File: config.mk
export PLATFORM = asap7
export DESIGN_NAME = clock_failover_controller
export DESIGN_NICKNAME = d
export VERILOG_FILES = /design/src/rtl/clock_failover_controller_pkg.sv /design/src/rtl/clock_activity_detector.sv /design/src/rtl/clock_failover_controller.sv
export SDC_FILE = /design/constraint.sdc
export NUM_CORES = 1
export LEC_CHECK = 0
export ABC_AREA = 1
export BUFFER_PORTS_ARGS = -buffer_cell BUFx2_ASAP7_75t_R
export CELL_PAD_IN_SITES_DETAIL_PLACEMENT = 0
export CELL_PAD_IN_SITES_GLOBAL_PLACEMENT = 2
export CORE_UTILIZATION = 41
export CORNER = WC
export DETAILED_ROUTE_END_ITERATION = 7
export PLACE_DENSITY = 0.9
export SLEW_MARGIN = 5
export SYNTH_ARGS = -nofsm -noshare
export SYNTH_HDL_FRONTEND = slang
export SYNTH_SLANG_ARGS = --single-unit
File: constraint.sdc
# times in ps, capacitances in fF
create_clock -name clock -period 450 [get_ports clock]
set_input_delay 90 -clock clock [delete_from_list [all_inputs] [get_ports clock]]
set_output_delay 90 -clock clock [all_outputs]
set_load 1 [all_outputs]
File: src/rtl/clock_failover_controller_pkg.sv
// rtl/clock_failover_controller_pkg.sv - shared FSM type and width helpers for the clock failover controller
// Purpose: state encoding and counter-width helpers used by the top level and the per-channel detector.
// Ports: none (package).
package clock_failover_controller_pkg;

  typedef enum logic [1:0] {
    IDLE   = 2'd0,
    LOCKED = 2'd1,
    GUARD  = 2'd2
  } state_e;

  // Window counter spans 0..window-1.
  function automatic int win_cnt_w(input int window);
    return (window > 1) ? $clog2(window) : 1;
  endfunction

  // Edge counter saturates at min_edges, so it needs min_edges+1 codes.
  function automatic int edge_cnt_w(input int min_edges);
    return (min_edges > 0) ? $clog2(min_edges + 1) : 1;
  endfunction

  // Streak saturates at holdoff.
  function automatic int streak_w(input int holdoff);
    return (holdoff > 0) ? $clog2(holdoff + 1) : 1;
  endfunction

  function automatic int idx_w(input int channels);
    return (channels > 1) ? $clog2(channels) : 1;
  endfunction

  // Guard counter counts 0..guard_cycles-1.
  function automatic int guard_cnt_w(input int guard_cycles);
    return $clog2(guard_cycles + 1);
  endfunction

endpackage

File: src/rtl/clock_activity_detector.sv
// rtl/clock_activity_detector.sv - per-channel activity qualifier for one monitored clock
// Purpose: synchronise one candidate clock, count its rising edges per window and
//          qualify it alive after HOLDOFF consecutive good windows.
// Ports:
//   clock           in  reference clock
//   resetn          in  asynchronous active-low reset
//   monitored_clock in  candidate clock, treated as asynchronous data
//   window_end      in  one-cycle strobe on the last cycle of each window
//   alive           out registered alive flag
module clock_activity_detector
  import clock_failover_controller_pkg::*;
#(
  parameter int STAGES    = 2,
  parameter int MIN_EDGES = 4,
  parameter int HOLDOFF   = 2
) (
  input  logic clock,
  input  logic resetn,
  input  logic monitored_clock,
  input  logic window_end,
  output logic alive
);

  localparam int EW = edge_cnt_w(MIN_EDGES);
  localparam int SW = streak_w(HOLDOFF);
  localparam logic [EW-1:0] EDGE_SAT   = EW'(MIN_EDGES);
  localparam logic [SW-1:0] STREAK_SAT = SW'(HOLDOFF);

  logic [STAGES-1:0] sync_q, sync_d;
  logic              prev_q, prev_d;
  logic [EW-1:0]     edge_cnt_q, edge_cnt_d;
  logic [SW-1:0]     streak_q, streak_d;
  logic              alive_q, alive_d;
  logic              rise;

  always_comb begin
    sync_d     = {sync_q[STAGES-2:0], monitored_clock};
    prev_d     = sync_q[STAGES-1];
    rise       = sync_q[STAGES-1] & ~prev_q;
    edge_cnt_d = edge_cnt_q;
    streak_d   = streak_q;
    alive_d    = alive_q;
    if (window_end) begin
      // An edge landing on the window-end cycle itself is dropped: the counter restarts at 0.
      edge_cnt_d = '0;
      if (edge_cnt_q >= EDGE_SAT) begin
        if (streak_q != STREAK_SAT) begin
          streak_d = streak_q + 1'b1;
        end
        alive_d = (streak_d == STREAK_SAT);
      end else begin
        // One bad window is enough to drop the channel.
        streak_d = '0;
        alive_d  = 1'b0;
      end
    end else if (rise && (edge_cnt_q != EDGE_SAT)) begin
      edge_cnt_d = edge_cnt_q + 1'b1;
    end
  end

  always_ff @(posedge clock or negedge resetn) begin
    if (!resetn) begin
      sync_q     <= '0;
      prev_q     <= 1'b0;
      edge_cnt_q <= '0;
      streak_q   <= '0;
      alive_q    <= 1'b0;
    end else begin
      sync_q     <= sync_d;
      prev_q     <= prev_d;
      edge_cnt_q <= edge_cnt_d;
      streak_q   <= streak_d;
      alive_q    <= alive_d;
    end
  end

  assign alive = alive_q;

endmodule

File: src/rtl/clock_failover_controller.sv
// rtl/clock_failover_controller.sv - prioritised N-input clock failover supervisor
// Purpose: qualifies CHANNELS candidate clocks and drives the one-hot select of a
//          glitch-free clock multiplexer, with a guard gap on every switch.
// Build option: CLOCK_FAILOVER_CONTROLLER_REVERTIVE_EN selects revertive policy
//               (return to a higher-priority clock as soon as it is alive).
// Ports:
//   clock            in  reference clock
//   resetn           in  asynchronous active-low reset
//   monitored_clocks in  candidate clocks, sampled as asynchronous data
//   channel_enable   in  per-channel qualification mask
//   clocks_alive     out registered per-channel alive status (not gated by enable)
//   selection        out one-hot mux select, zero when nothing is selected
//   selection_index  out binary index of the selection, holds while not valid
//   selection_valid  out selection is non-zero
//   switch_event     out one-cycle pulse on each entry into LOCKED
module clock_failover_controller
  import clock_failover_controller_pkg::*;
#(
  parameter int CHANNELS     = 4,
  parameter int STAGES       = 2,
  parameter int WINDOW       = 64,
  parameter int MIN_EDGES    = 4,
  parameter int HOLDOFF      = 2,
  parameter int GUARD_CYCLES = 4
) (
  input  logic                        clock,
  input  logic                        resetn,
  input  logic [CHANNELS-1:0]         monitored_clocks,
  input  logic [CHANNELS-1:0]         channel_enable,
  output logic [CHANNELS-1:0]         clocks_alive,
  output logic [CHANNELS-1:0]         selection,
  output logic [$clog2(CHANNELS)-1:0] selection_index,
  output logic                        selection_valid,
  output logic                        switch_event
);

  localparam int WW = win_cnt_w(WINDOW);
  localparam int IW = idx_w(CHANNELS);
  localparam int GW = guard_cnt_w(GUARD_CYCLES);
  localparam logic [WW-1:0] WIN_LAST   = WW'(WINDOW - 1);
  localparam logic [GW-1:0] GUARD_LAST = GW'(GUARD_CYCLES - 1);

  logic [WW-1:0]       win_q, win_d;
  logic                window_end;
  logic [CHANNELS-1:0] alive;
  logic [CHANNELS-1:0] eff_alive;
  logic                cand_valid;
  logic [IW-1:0]       cand_idx;
  state_e              state_q, state_d;
  logic [IW-1:0]       sel_idx_q, sel_idx_d;
  logic [GW-1:0]       guard_q, guard_d;
  logic                event_q, event_d;
  logic                leave_locked;

  always_comb begin
    window_end = (win_q == WIN_LAST);
    win_d      = window_end ? '0 : win_q + 1'b1;
  end

  for (genvar c = 0; c < CHANNELS; c++) begin : g_chan
    clock_activity_detector #(
      .STAGES   (STAGES),
      .MIN_EDGES(MIN_EDGES),
      .HOLDOFF  (HOLDOFF)
    ) u_detector (
      .clock          (clock),
      .resetn         (resetn),
      .monitored_clock(monitored_clocks[c]),
      .window_end     (window_end),
      .alive          (alive[c])
    );
  end

  // The enable mask gates every cycle, so dropping it acts like an immediate death.
  always_comb begin
    eff_alive  = alive & channel_enable;
    cand_valid = |eff_alive;
    cand_idx   = '0;
    for (int i = CHANNELS - 1; i >= 0; i--) begin
      if (eff_alive[i]) begin
        cand_idx = IW'(i);
      end
    end
  end

  always_comb begin
`ifdef CLOCK_FAILOVER_CONTROLLER_REVERTIVE_EN
    leave_locked = !eff_alive[sel_idx_q] || (cand_valid && (cand_idx < sel_idx_q));
`else
    leave_locked = !eff_alive[sel_idx_q];
`endif
    state_d   = state_q;
    sel_idx_d = sel_idx_q;
    guard_d   = guard_q;
    event_d   = 1'b0;
    case (state_q)
      IDLE: begin
        if (cand_valid) begin
          state_d   = LOCKED;
          sel_idx_d = cand_idx;
          event_d   = 1'b1;
        end
      end
      LOCKED: begin
        // Every switch goes through GUARD, even when a replacement is already alive.
        if (leave_locked) begin
          state_d = GUARD;
          guard_d = '0;
        end
      end
      GUARD: begin
        if (guard_q == GUARD_LAST) begin
          if (cand_valid) begin
            state_d   = LOCKED;
            sel_idx_d = cand_idx;
            event_d   = 1'b1;
          end else begin
            state_d = IDLE;
          end
        end else begin
          guard_d = guard_q + 1'b1;
        end
      end
      default: state_d = IDLE;
    endcase
  end

  always_ff @(posedge clock or negedge resetn) begin
    if (!resetn) begin
      win_q     <= '0;
      state_q   <= IDLE;
      sel_idx_q <= '0;
      guard_q   <= '0;
      event_q   <= 1'b0;
    end else begin
      win_q     <= win_d;
      state_q   <= state_d;
      sel_idx_q <= sel_idx_d;
      guard_q   <= guard_d;
      event_q   <= event_d;
    end
  end

  always_comb begin
    selection = '0;
    if (state_q == LOCKED) begin
      selection[sel_idx_q] = 1'b1;
    end
  end

  assign selection_valid = (state_q == LOCKED);
  assign selection_index = sel_idx_q;
  assign switch_event    = event_q;
  assign clocks_alive    = alive;

endmodule

==> results.sh, run 1 <==
export IMPL_grt_pass1_wl_um=844
export IMPL_peakVddDrop_mv=1.60
export IMPL_drv_slew=0
export IMPL_initial_core_util=0.421
export IMPL_clk_insertion_delay_late_ps=82
export IMPL_ys_seq_area_frac=0.512
export IMPL_cts_sinks=46
export IMPL_synth_area_per_cell_um2=0.150
export IMPL_final_hold_viol_count=0
export IMPL_clock_power_share=0.201
export IMPL_clockRootBuffer="BUFx2"
export IMPL_slew_headroom=0.546
export IMPL_grt_max_degree=26
export IMPL_drtAntennaViolNets=0
export IMPL_cap_violations=0
export IMPL_arrival_ps=341
export IMPL_outcome="completed"
export IMPL_fp_dieW_um=11.1
export IMPL_n_antenna_cell=0
export IMPL_critPathLaunchType="flop"
export IMPL_layout_nets=306
export IMPL_crit_path_max_incr_delay_ps=118
export IMPL_cts_resized=0
export IMPL_slowest_stage="DFFASRHQNx1"
export IMPL_port_buffers=21
export IMPL_fmax_mhz=2320
export IMPL_power_switching_mw=0.0623
export IMPL_firstDrtPassIters=2
export IMPL_worstMarginPinSlew_ps=145
export IMPL_drcViolationCount=0
export IMPL_routed_via_count=1970
export IMPL_grt_usage=0.0525
export IMPL_p_comb_frac=0.270
export IMPL_syn_area_um2=34.0
export IMPL_die_height_um=11.1
export IMPL_power_frac_seq=0.529
export IMPL_layout_drive_gt1_share=0.260
export IMPL_fin_tns_setup_ps=0
export IMPL_setup_viol=0
export IMPL_required_ps=360
export IMPL_netSwitchingFraction=0.314
export IMPL_io_pins=22
export IMPL_p_int_mw=0.135
export IMPL_rsz0062_at_grt="false"
export IMPL_layout_min_cycle_time_ps=431
export IMPL_first_global_vias=1870
export IMPL_die_area_um2=123
export IMPL_rows=33
export IMPL_netlist_top_cells_area="DFFASRHQNx1 (51%), OAI21x1 (7.5%), INVx1 (5.5%), NAND2x1 (4.1%), XOR2x2 (3.8%)"
export IMPL_skew_ps=9.73
export IMPL_synthDistinctLibCells=28
export IMPL_drt_iter0_drc=67
export IMPL_crit_chain="INVx1 > NOR2x2 > AND3x1 > BUFx2"
export IMPL_crit_type="flop to output port"
export IMPL_min_period_over_period=0.959
export IMPL_synth_async_reset_ratio=1.00
export IMPL_synthFlopType="DFFASRHQNx1"
export IMPL_yosys_area_top_type_share=0.512
export IMPL_gp_congestion=0.509
export IMPL_yosysMostFrequentCell="DFFASRHQNx1"
export IMPL_clk_pin_slew_worst_paths_ps=61
export IMPL_clockBufferDepth=2
export IMPL_nFillCells=445
export IMPL_cp_max_fo=7
export IMPL_final_util=0.487
export IMPL_cp_end_kind="output port"
export IMPL_cts_tree="done"
export IMPL_via_per_inst=5.44
export IMPL_yosys_area_top_type="DFFASRHQNx1"
export IMPL_synthTopCellsByCount="DFFASRHQNx1 (46), INVx1 (43), OAI21x1 (22), NAND2x1 (16), NOR2x1 (13)"
export IMPL_grt_ovfl_total=0
export IMPL_synth_seq_cells=46
export IMPL_post_cts_repair_setup_buffers=0
export IMPL_area_delta_synth_final_pct=15.7
export IMPL_hpwl_um=375
export IMPL_wl_um=490
export IMPL_yosysWarnings=1
export IMPL_core_area_um2=80.8
export IMPL_wire_per_inst_um=1.35
export IMPL_p_leak_nw=384
export IMPL_critPathTopFamily="flip-flops"
export IMPL_numCtsBuffers=5
export IMPL_powerDensity_nw_per_um2=5030
export IMPL_hp_class="input pin to async pin"
export IMPL_p_total_mw=0.198
export IMPL_postSynthCellCount=227
export IMPL_cts_htree_levels=2
export IMPL_crit_buf_inv=2
-- routing by layer --
layer / routed length, um / global-route usage / share of wire / vias to the layer above
M1: - / - / - / 794
M2: 198 / 0.118 / 0.40 / 1108
M3: 245 / 0.106 / 0.50 / 60
M4: 36 / 0.0189 / 0.073 / 8
M5: 9 / 0.0132 / 0.018 / 0
M6: 0 / 0 / 0 / 0
M7: 0 / 0 / 0 / -
-- kinds of logic (layout without fill, tap and decap cells) --
group	count (synthesis)	after routing	share of synthesized area
and+or+nand+nor	67	67	0.196
buffers and inverters	60	84	0.101
DFF	46	46	0.512
AOI/OAI and AO/OA	45	45	0.152
xor gates and xnor gates	8	8	0.0377
other	1	46	0.00128
-- what timing repair did --
action / in CTS / in global routing
endpoints found under the setup margin: 0 / 0
hold buffers: 4 / 0
hold endpoints to repair: 4 / 0
-- path summary, 6_finish.rpt --
check                                          startpoint                                  to  slack [ps]  cells after the start
setup reg to reg                                 win_q[0]  g_chan[3].u_detector.edge_cnt_q[1]          74                      5
hold / removal                                     resetn                        switch_event          16                      1
hold reg to reg            g_chan[3].u_detector.sync_q[0]      g_chan[3].u_detector.sync_q[1]          62                      1
setup / recovery                               state_q[1]                        selection[1]          19                      4
max in group asynchronous                          resetn      g_chan[0].u_detector.sync_q[1]         293                      2
min in group clock                    monitored_clocks[2]      g_chan[2].u_detector.sync_q[0]          24                      2
-- stage by stage --
stage | std cells | hold WS, ps | setup slack (ps) | cell area (um2)
2_1_floorplan | 272 | 61.8 | 98.1 | 36.0
3_3_place_gp | 351 | 67.3 | 84.1 | 38.6
3_5_place_dp | 351 | 67.7 | 78.1 | 38.6
4_1_cts | 362 | 19.9 | 16.3 | 39.4
5_1_grt | 362 | 13.6 | 0.255 | 39.4
6_report | 362 | 16.1 | 18.6 | 39.4
-- sequential cells by signal, summed over array words and instances (netlist names) --
signal,cells
g_chan.u_detector.sync_q,8
g_chan.u_detector.prev_q,4
g_chan.u_detector.edge_cnt_q,12
switch_event,1
guard_q,3
g_chan.u_detector.alive,4
g_chan.u_detector.streak_q,4
win_q,6
selection_index,2
state_q,2
-- cell usage in the layout, fill, tap and decap left out --
| cell | netlist | final |
|---|---|---|
| DFFASRHQNx1 | 46 | 46 |
| TIEHIx1 | 1 | 46 |
| INVx1 | 43 | 43 |
| BUFx2 | 8 | 34 |
| OAI21x1 | 22 | 22 |
| NAND2x1 | 16 | 16 |
| NOR2x1 | 13 | 13 |
| OR3x1 | 10 | 10 |
| XOR2x2 | 8 | 8 |
| AND2x2 | 8 | 8 |
| OA211x2 | 8 | 8 |
| AOI21x1 | 5 | 5 |
| OR4x1 | 5 | 5 |
| AND3x1 | 4 | 4 |
| OA21x2 | 4 | 4 |
| INVx2 | 3 | 3 |
| NOR2x2 | 3 | 3 |
| AO21x1 | 3 | 3 |
| NAND3x1 | 3 | 3 |
| INVx3 | 2 | 2 |
| NAND2x2 | 2 | 2 |
| AOI22x1 | 2 | 2 |
| AND2x4 | 2 | 2 |
| AND3x4 | 1 | 1 |
| INVx4 | 1 | 1 |
| AO22x1 | 1 | 1 |
| BUFx5 | 0 | 1 |
-- power by group through the flow --
stage	Sequential (mW)	Combinational, mW	Clock (mW)
after floorplan	0.105	0.0531	0
after global placement	0.107	0.0529	0
after detailed placement	0.107	0.0533	0
after CTS	0.105	0.0538	0.0412
after global routing	0.106	0.0566	0.0442
final	0.105	0.0534	0.0398
-- worst register-to-register path: stages, from the launching register on --
cell and delay, ps:
DFFASRHQNx1 117, NOR2x2 36, AND3x4 48, NAND2x2 22, BUFx2 68, OA211x2 62
-- layout make-up --
class / count / area, um2 / area share
timing repair buffer: 28 / 2.08 / 0.0529
tap: 66 / 1.92 / 0.0489
multi-input combinational: 120 / 13.1 / 0.333
sequential: 46 / 17.4 / 0.443
tie: 46 / 2.01 / 0.0511
clock buffer: 7 / 0.510 / 0.0130
inverter: 49 / 2.29 / 0.0581
Note: power is estimated with default switching activity, not from simulation.
==> run 2: changes to the inputs <==
- clock period: 450 -> 480 ps (I/O delays scaled with it)
==> run 2 against run 1 <==
- total power about the same
- sequential share of layout area decreased by 0.37 points
- global-route usage shrank 0.052 points
- highest routed layer unchanged
==> results.sh, run 2 (synthesized netlist as in run 1, its figures left out) <==
export IMPL_io_pins=22
export IMPL_layout_nets=306
export IMPL_slew_headroom=0.422
export IMPL_cts_htree_levels=2
export IMPL_gp_congestion=0.500
export IMPL_layout_min_cycle_time_ps=438
export IMPL_numCtsBuffers=5
export IMPL_m4_length_um=43
export IMPL_clk_pin_slew_worst_paths_ps=65
export IMPL_outcome="completed"
export IMPL_p_leak_nw=391
export IMPL_grt_pass1_wl_um=823
export IMPL_final_cell_mix="DFFASRHQNx1 (46), TIEHIx1 (46), INVx1 (43)"
export IMPL_grt_usage=0.0520
export IMPL_clockRootBuffer="BUFx2"
export IMPL_n_antenna_cell=0
export IMPL_first_global_vias=1762
export IMPL_m3WireLength_um=242
export IMPL_top_regs="g_chan.u_detector.edge_cnt_q: 12 flops, g_chan.u_detector.sync_q: 8 flops, win_q: 6 flops"
export IMPL_min_period_over_period=0.913
export IMPL_cts_tree="done"
export IMPL_routed_via_count=1983
export IMPL_holdCritStartpoint="monitored_clocks[2]"
export IMPL_top_register="g_chan.u_detector.edge_cnt_q"
export IMPL_initial_core_util=0.421
export IMPL_nFillCells=426
export IMPL_hpwl_um=376
export IMPL_crit_buf_inv=2
export IMPL_fmax_mhz=2280
export IMPL_hp_class="input pin to flop"
export IMPL_critPathTopFamily="flip-flops"
export IMPL_wl_um=500
export IMPL_grt_max_degree=28
export IMPL_cp_max_fo=6
export IMPL_reg2reg_from="win_q[0]"
export IMPL_cp_startpoint="selection_index[0]"
export IMPL_port_buffers=21
export IMPL_die_height_um=11.1
export IMPL_drv_slew=0
export IMPL_cts_sinks=46
export IMPL_drcViolationCount=0
export IMPL_worstMarginPinSlew_ps=185
export IMPL_clk_insertion_delay_late_ps=82
export IMPL_fp_dieW_um=11.1
export IMPL_cap_violations=0
export IMPL_arrival_ps=342
export IMPL_wl_m2_um=204
export IMPL_rows=33
export IMPL_clockBufferDepth=2
export IMPL_drt_iter0_drc=38
export IMPL_fin_tns_setup_ps=0
export IMPL_die_area_um2=123
export IMPL_grt_ovfl_total=0
export IMPL_m2_usage=0.125
export IMPL_firstDrtPassIters=3
export IMPL_globalRoutem4Util=0.0186
export IMPL_peakVddDrop_mv=1.62
export IMPL_cp_end_kind="output port"
export IMPL_slowest_stage="DFFASRHQNx1"
export IMPL_setup_viol=0
export IMPL_core_area_um2=80.8
export IMPL_p_total_mw=0.198
export IMPL_wire_per_inst_um=1.38
export IMPL_crit_path_max_incr_delay_ps=144
export IMPL_required_ps=384
export IMPL_gr_max_usage_layer="M2"
export IMPL_layout_drive_gt1_share=0.263
export IMPL_largest_reg_flops=12
export IMPL_drtAntennaViolNets=0
export IMPL_grt_util_m3=0.100
export IMPL_powerDensity_nw_per_um2=4980
export IMPL_via_per_inst=5.46
export IMPL_crit_chain="INVx3 > AND3x1 > BUFx2"
export IMPL_final_hold_viol_count=0
export IMPL_rsz0062_at_grt="false"
export IMPL_critPathLaunchType="flop"
export IMPL_area_delta_synth_final_pct=16.7
export IMPL_crit_type="flop to output port"
export IMPL_skew_ps=9.85
==> run 2: cell types whose count changed in the layout (fill, tap and decap cells not counted) <==
cell / previous run / this run
BUFx10: 0 / 1
BUFx2: 34 / 33
BUFx5: 1 / 0
BUFx6f: 0 / 1
BUFx8: 0 / 1
==> run 2: worst register-to-register path, stage delays in order, from the launching register on <==
cell and delay, ps:
DFFASRHQNx1 118, NOR2x2 36, AND3x4 48, NAND2x2 22, BUFx2 68, OA211x2 61
==> run 2: report_power, final <==
group / switching [mW] / internal, mW / total [mW]
Sequential: 0.0110 / 0.0870 / 0.0981
Combinational: 0.0217 / 0.0284 / 0.0503
Clock: 0.0273 / 0.0223 / 0.0496
==> run 2: repair_timing <==
item                       4_1_cts  5_1_grt
setup buffers                    0        0
hold buffers                     0        4
hold endpoints to repair         0        4
resized for setup                0        0
setup endpoints to repair        0        0
==> run 2: layout make-up <==
class                      instances  area [um2]  area share
timing repair buffer              28        2.11      0.0532
inverter                          49        2.29      0.0576
sequential                        46        17.4       0.439
multi-input combinational        120        13.1       0.331
tie                               46        2.01      0.0506
tap                               66        1.92      0.0484
clock buffer                       8       0.816      0.0206
==> run 2: per-stage QoR <==
stage / setup slack [ps] / hold slack, ps / area, um2 / util / cells
finish: 41.9 / 28.0 / 39.7 / 0.492 / 363
global route: 23.9 / 19.5 / 39.7 / 0.492 / 363
CTS: 37.7 / 0.207 / 39.4 / 0.488 / 359
detailed placement: 109 / 68.6 / 38.6 / 0.478 / 351
global placement: 113 / 67.6 / 38.6 / 0.478 / 351
floorplan: 128 / 67.2 / 36.0 / - / 272
==> run 2: layer usage <==
metal	up-vias	part of all wire
M7	-	0
M6	0	0
M5	0	0.016
M4	9	0.086
M3	82	0.48
M2	1097	0.41
M1	795	-
==> run 2: path summary, 6_finish.rpt <==
path / end / slack (ps) / cells after the start
setup / recovery: selection[1] / 42 / 3
hold / removal: g_chan[2].u_detector.sync_q[0] / 28 / 2
setup reg to reg: g_chan[1].u_detector.edge_cnt_q[1] / 104 / 5
hold reg to reg: g_chan[1].u_detector.sync_q[1] / 66 / 1
max in group asynchronous: g_chan[1].u_detector.edge_cnt_q[2] / 316 / 2
min in group asynchronous: g_chan[3].u_detector.prev_q / 33 / 1
==> run 3: changes to the inputs <==
- CELL_PAD_IN_SITES_DETAIL_PLACEMENT: 0 -> default
- CELL_PAD_IN_SITES_GLOBAL_PLACEMENT: 2 -> default
- CORE_UTILIZATION: 41 -> 50
- MAX_ROUTING_LAYER: default -> M5
- PLACE_DENSITY: 0.9 -> 0.79
==> run 3 against run 2 <==
- clock power fell by 22%
- critical path depth rose by 1
- combinational power rose by 0.8%
- total power fell by 5.2%
- worst hold slack got worse by 0.82 ps
- utilization rose by 9.9 points
- final cell count fell by 1.7%
- critical path type unchanged
- non-clock buffer count did not move
- sequential power barely moved
- register-to-register slack got worse by 8 ps
==> results.sh, run 3 (synthesized netlist as in run 1, its figures left out) <==
export IMPL_outcome="completed"
export IMPL_crit_type="flop to output port"
export IMPL_cp_end_kind="output port"
export IMPL_initial_core_util=0.512
export IMPL_design_area_um2=39.3
export IMPL_min_period_over_period=0.914
export IMPL_ff2ff_setup_slack_ps=96
export IMPL_fmax_mhz=2280
export IMPL_critPathLaunchType="flop"
export IMPL_grt_max_degree=27
export IMPL_cts_htree_levels=2
export IMPL_clk_pin_slew_worst_paths_ps=64
export IMPL_drtAntennaViolNets=0
export IMPL_firstDrtPassIters=2
export IMPL_worstMarginPinSlew_ps=179
export IMPL_die_height_um=10.3
export IMPL_reg2reg_from="win_q[0]"
export IMPL_grt_usage=0.0809
export IMPL_m3WireLength_um=253
export IMPL_cp_max_fo=7
export IMPL_clockRootBuffer="BUFx2"
export IMPL_post_dp_cell_area_um2=38.4
export IMPL_wire_per_inst_um=1.35
export IMPL_top_register="g_chan.u_detector.edge_cnt_q"
export IMPL_layout_drive_gt1_share=0.263
export IMPL_cts_sinks=46
export IMPL_peakVddDrop_mv=1.68
export IMPL_p_leak_nw=385
export IMPL_post_cts_repair_setup_buffers=0
export IMPL_top_regs="g_chan.u_detector.edge_cnt_q: 12 flops, g_chan.u_detector.sync_q: 8 flops, win_q: 6 flops"
export IMPL_nFillCells=348
export IMPL_r2r_cells=5
export IMPL_required_ps=384
export IMPL_cap_violations=0
export IMPL_port_buffers=21
export IMPL_routed_via_count=2017
export IMPL_wl_m2_um=176
export IMPL_rows=30
export IMPL_cts_tree="done"
export IMPL_drcViolationCount=0
export IMPL_die_area_um2=105
export IMPL_fin_tns_setup_ps=0
export IMPL_first_global_vias=1926
export IMPL_drv_slew=0
export IMPL_wl_um=483
export IMPL_via_per_inst=5.65
export IMPL_multi_input_area_um2=13.1
export IMPL_io_pins=22
export IMPL_hp_class="input pin to async pin"
export IMPL_layout_nets=306
export IMPL_clk_insertion_delay_late_ps=83
export IMPL_grt_pass1_wl_um=823
export IMPL_layout_min_cycle_time_ps=439
export IMPL_hpwl_um=382
export IMPL_final_hold_viol_count=0
export IMPL_numCtsBuffers=5
export IMPL_area_delta_synth_final_pct=15.4
export IMPL_largest_reg_flops=12
export IMPL_gp_congestion=0.537
export IMPL_r2r_end="g_chan[3].u_detector.edge_cnt_q[1]"
export IMPL_fp_dieW_um=10.3
export IMPL_final_seq_area_um2=17.4
export IMPL_clockBufferDepth=2
export IMPL_core_area_um2=66.5
export IMPL_n_antenna_cell=0
export IMPL_drt_iter0_drc=35
export IMPL_slew_headroom=0.442
export IMPL_m4_length_um=46
export IMPL_arrival_ps=343
export IMPL_final_cell_mix="DFFASRHQNx1 (46), TIEHIx1 (46), INVx1 (43)"
export IMPL_rsz0062_at_grt="false"
export IMPL_setup_viol=0
export IMPL_grt_ovfl_total=0
export IMPL_powerDensity_nw_per_um2=4780
export IMPL_skew_ps=10.1
export IMPL_whs_ps=27.2
## run 3: changes by cell type in the layout (fill, tap and decap cells not counted), sizes merged
cell / before / now
INV: 49 / 50
BUF: 36 / 35
## run 3: stage by stage
step                       util  setup slack (ps)  instances  total power, mW
after detailed placement  0.578               106        345            0.150
after global placement    0.578               116        345            0.149
after CTS                 0.587              36.9        353            0.188
final                     0.591              41.3        357            0.188
after global routing      0.591              21.0        357            0.195
after floorplan               -               128        272            0.148
## run 3: final cells by class
class | instances | area share
Clock inverter | 1 | 0.00186
Inverter | 49 | 0.0583
Tap cell | 60 | 0.0445
Timing Repair Buffer | 28 | 0.0531
Sequential cell | 46 | 0.444
Multi-Input combinational cell | 120 | 0.334
Clock buffer | 7 | 0.0130
Tie cell | 46 | 0.0512
## run 3: routing by layer
layer	vias up	GRT usage	share of wire
M5	0	0.0149	0.014
M6	0	-	0
M3	94	0.135	0.52
M4	7	0.0211	0.095
M7	-	-	0
M2	1121	0.131	0.36
M1	795	-	-
## run 3: how the worst max path moves through the flow
stage / from / to / slack [ps] / cells after the start
5_1_grt: state_q[1] / selection[1] / 21 / 4
3_3_place_gp: win_q[0] / g_chan[3].u_detector.edge_cnt_q[1] / 116 / 5
6_report: state_q[1] / selection[1] / 41 / 4
2_1_floorplan: win_q[0] / g_chan[2].u_detector.edge_cnt_q[0] / 128 / 7
4_1_cts: state_q[1] / selection[1] / 37 / 4
3_5_place_dp: win_q[0] / g_chan[1].u_detector.edge_cnt_q[1] / 106 / 5
## run 3: repair_timing
item                      CTS  global route
resized for setup           0             0
hold buffers                0             4
hold endpoints to repair    0             4
## run 3: report_power, final
part           switching, mW  internal, mW
combinational         0.0221        0.0284
sequential            0.0110        0.0870
clock                 0.0266        0.0122
total                 0.0597         0.128
## run 3: critical path, cell delays in order (launching register included)
cell and delay, ps:
DFFASRHQNx1 117, INVx1 43, NOR2x2 36, AND3x1 33
BUFx2 30
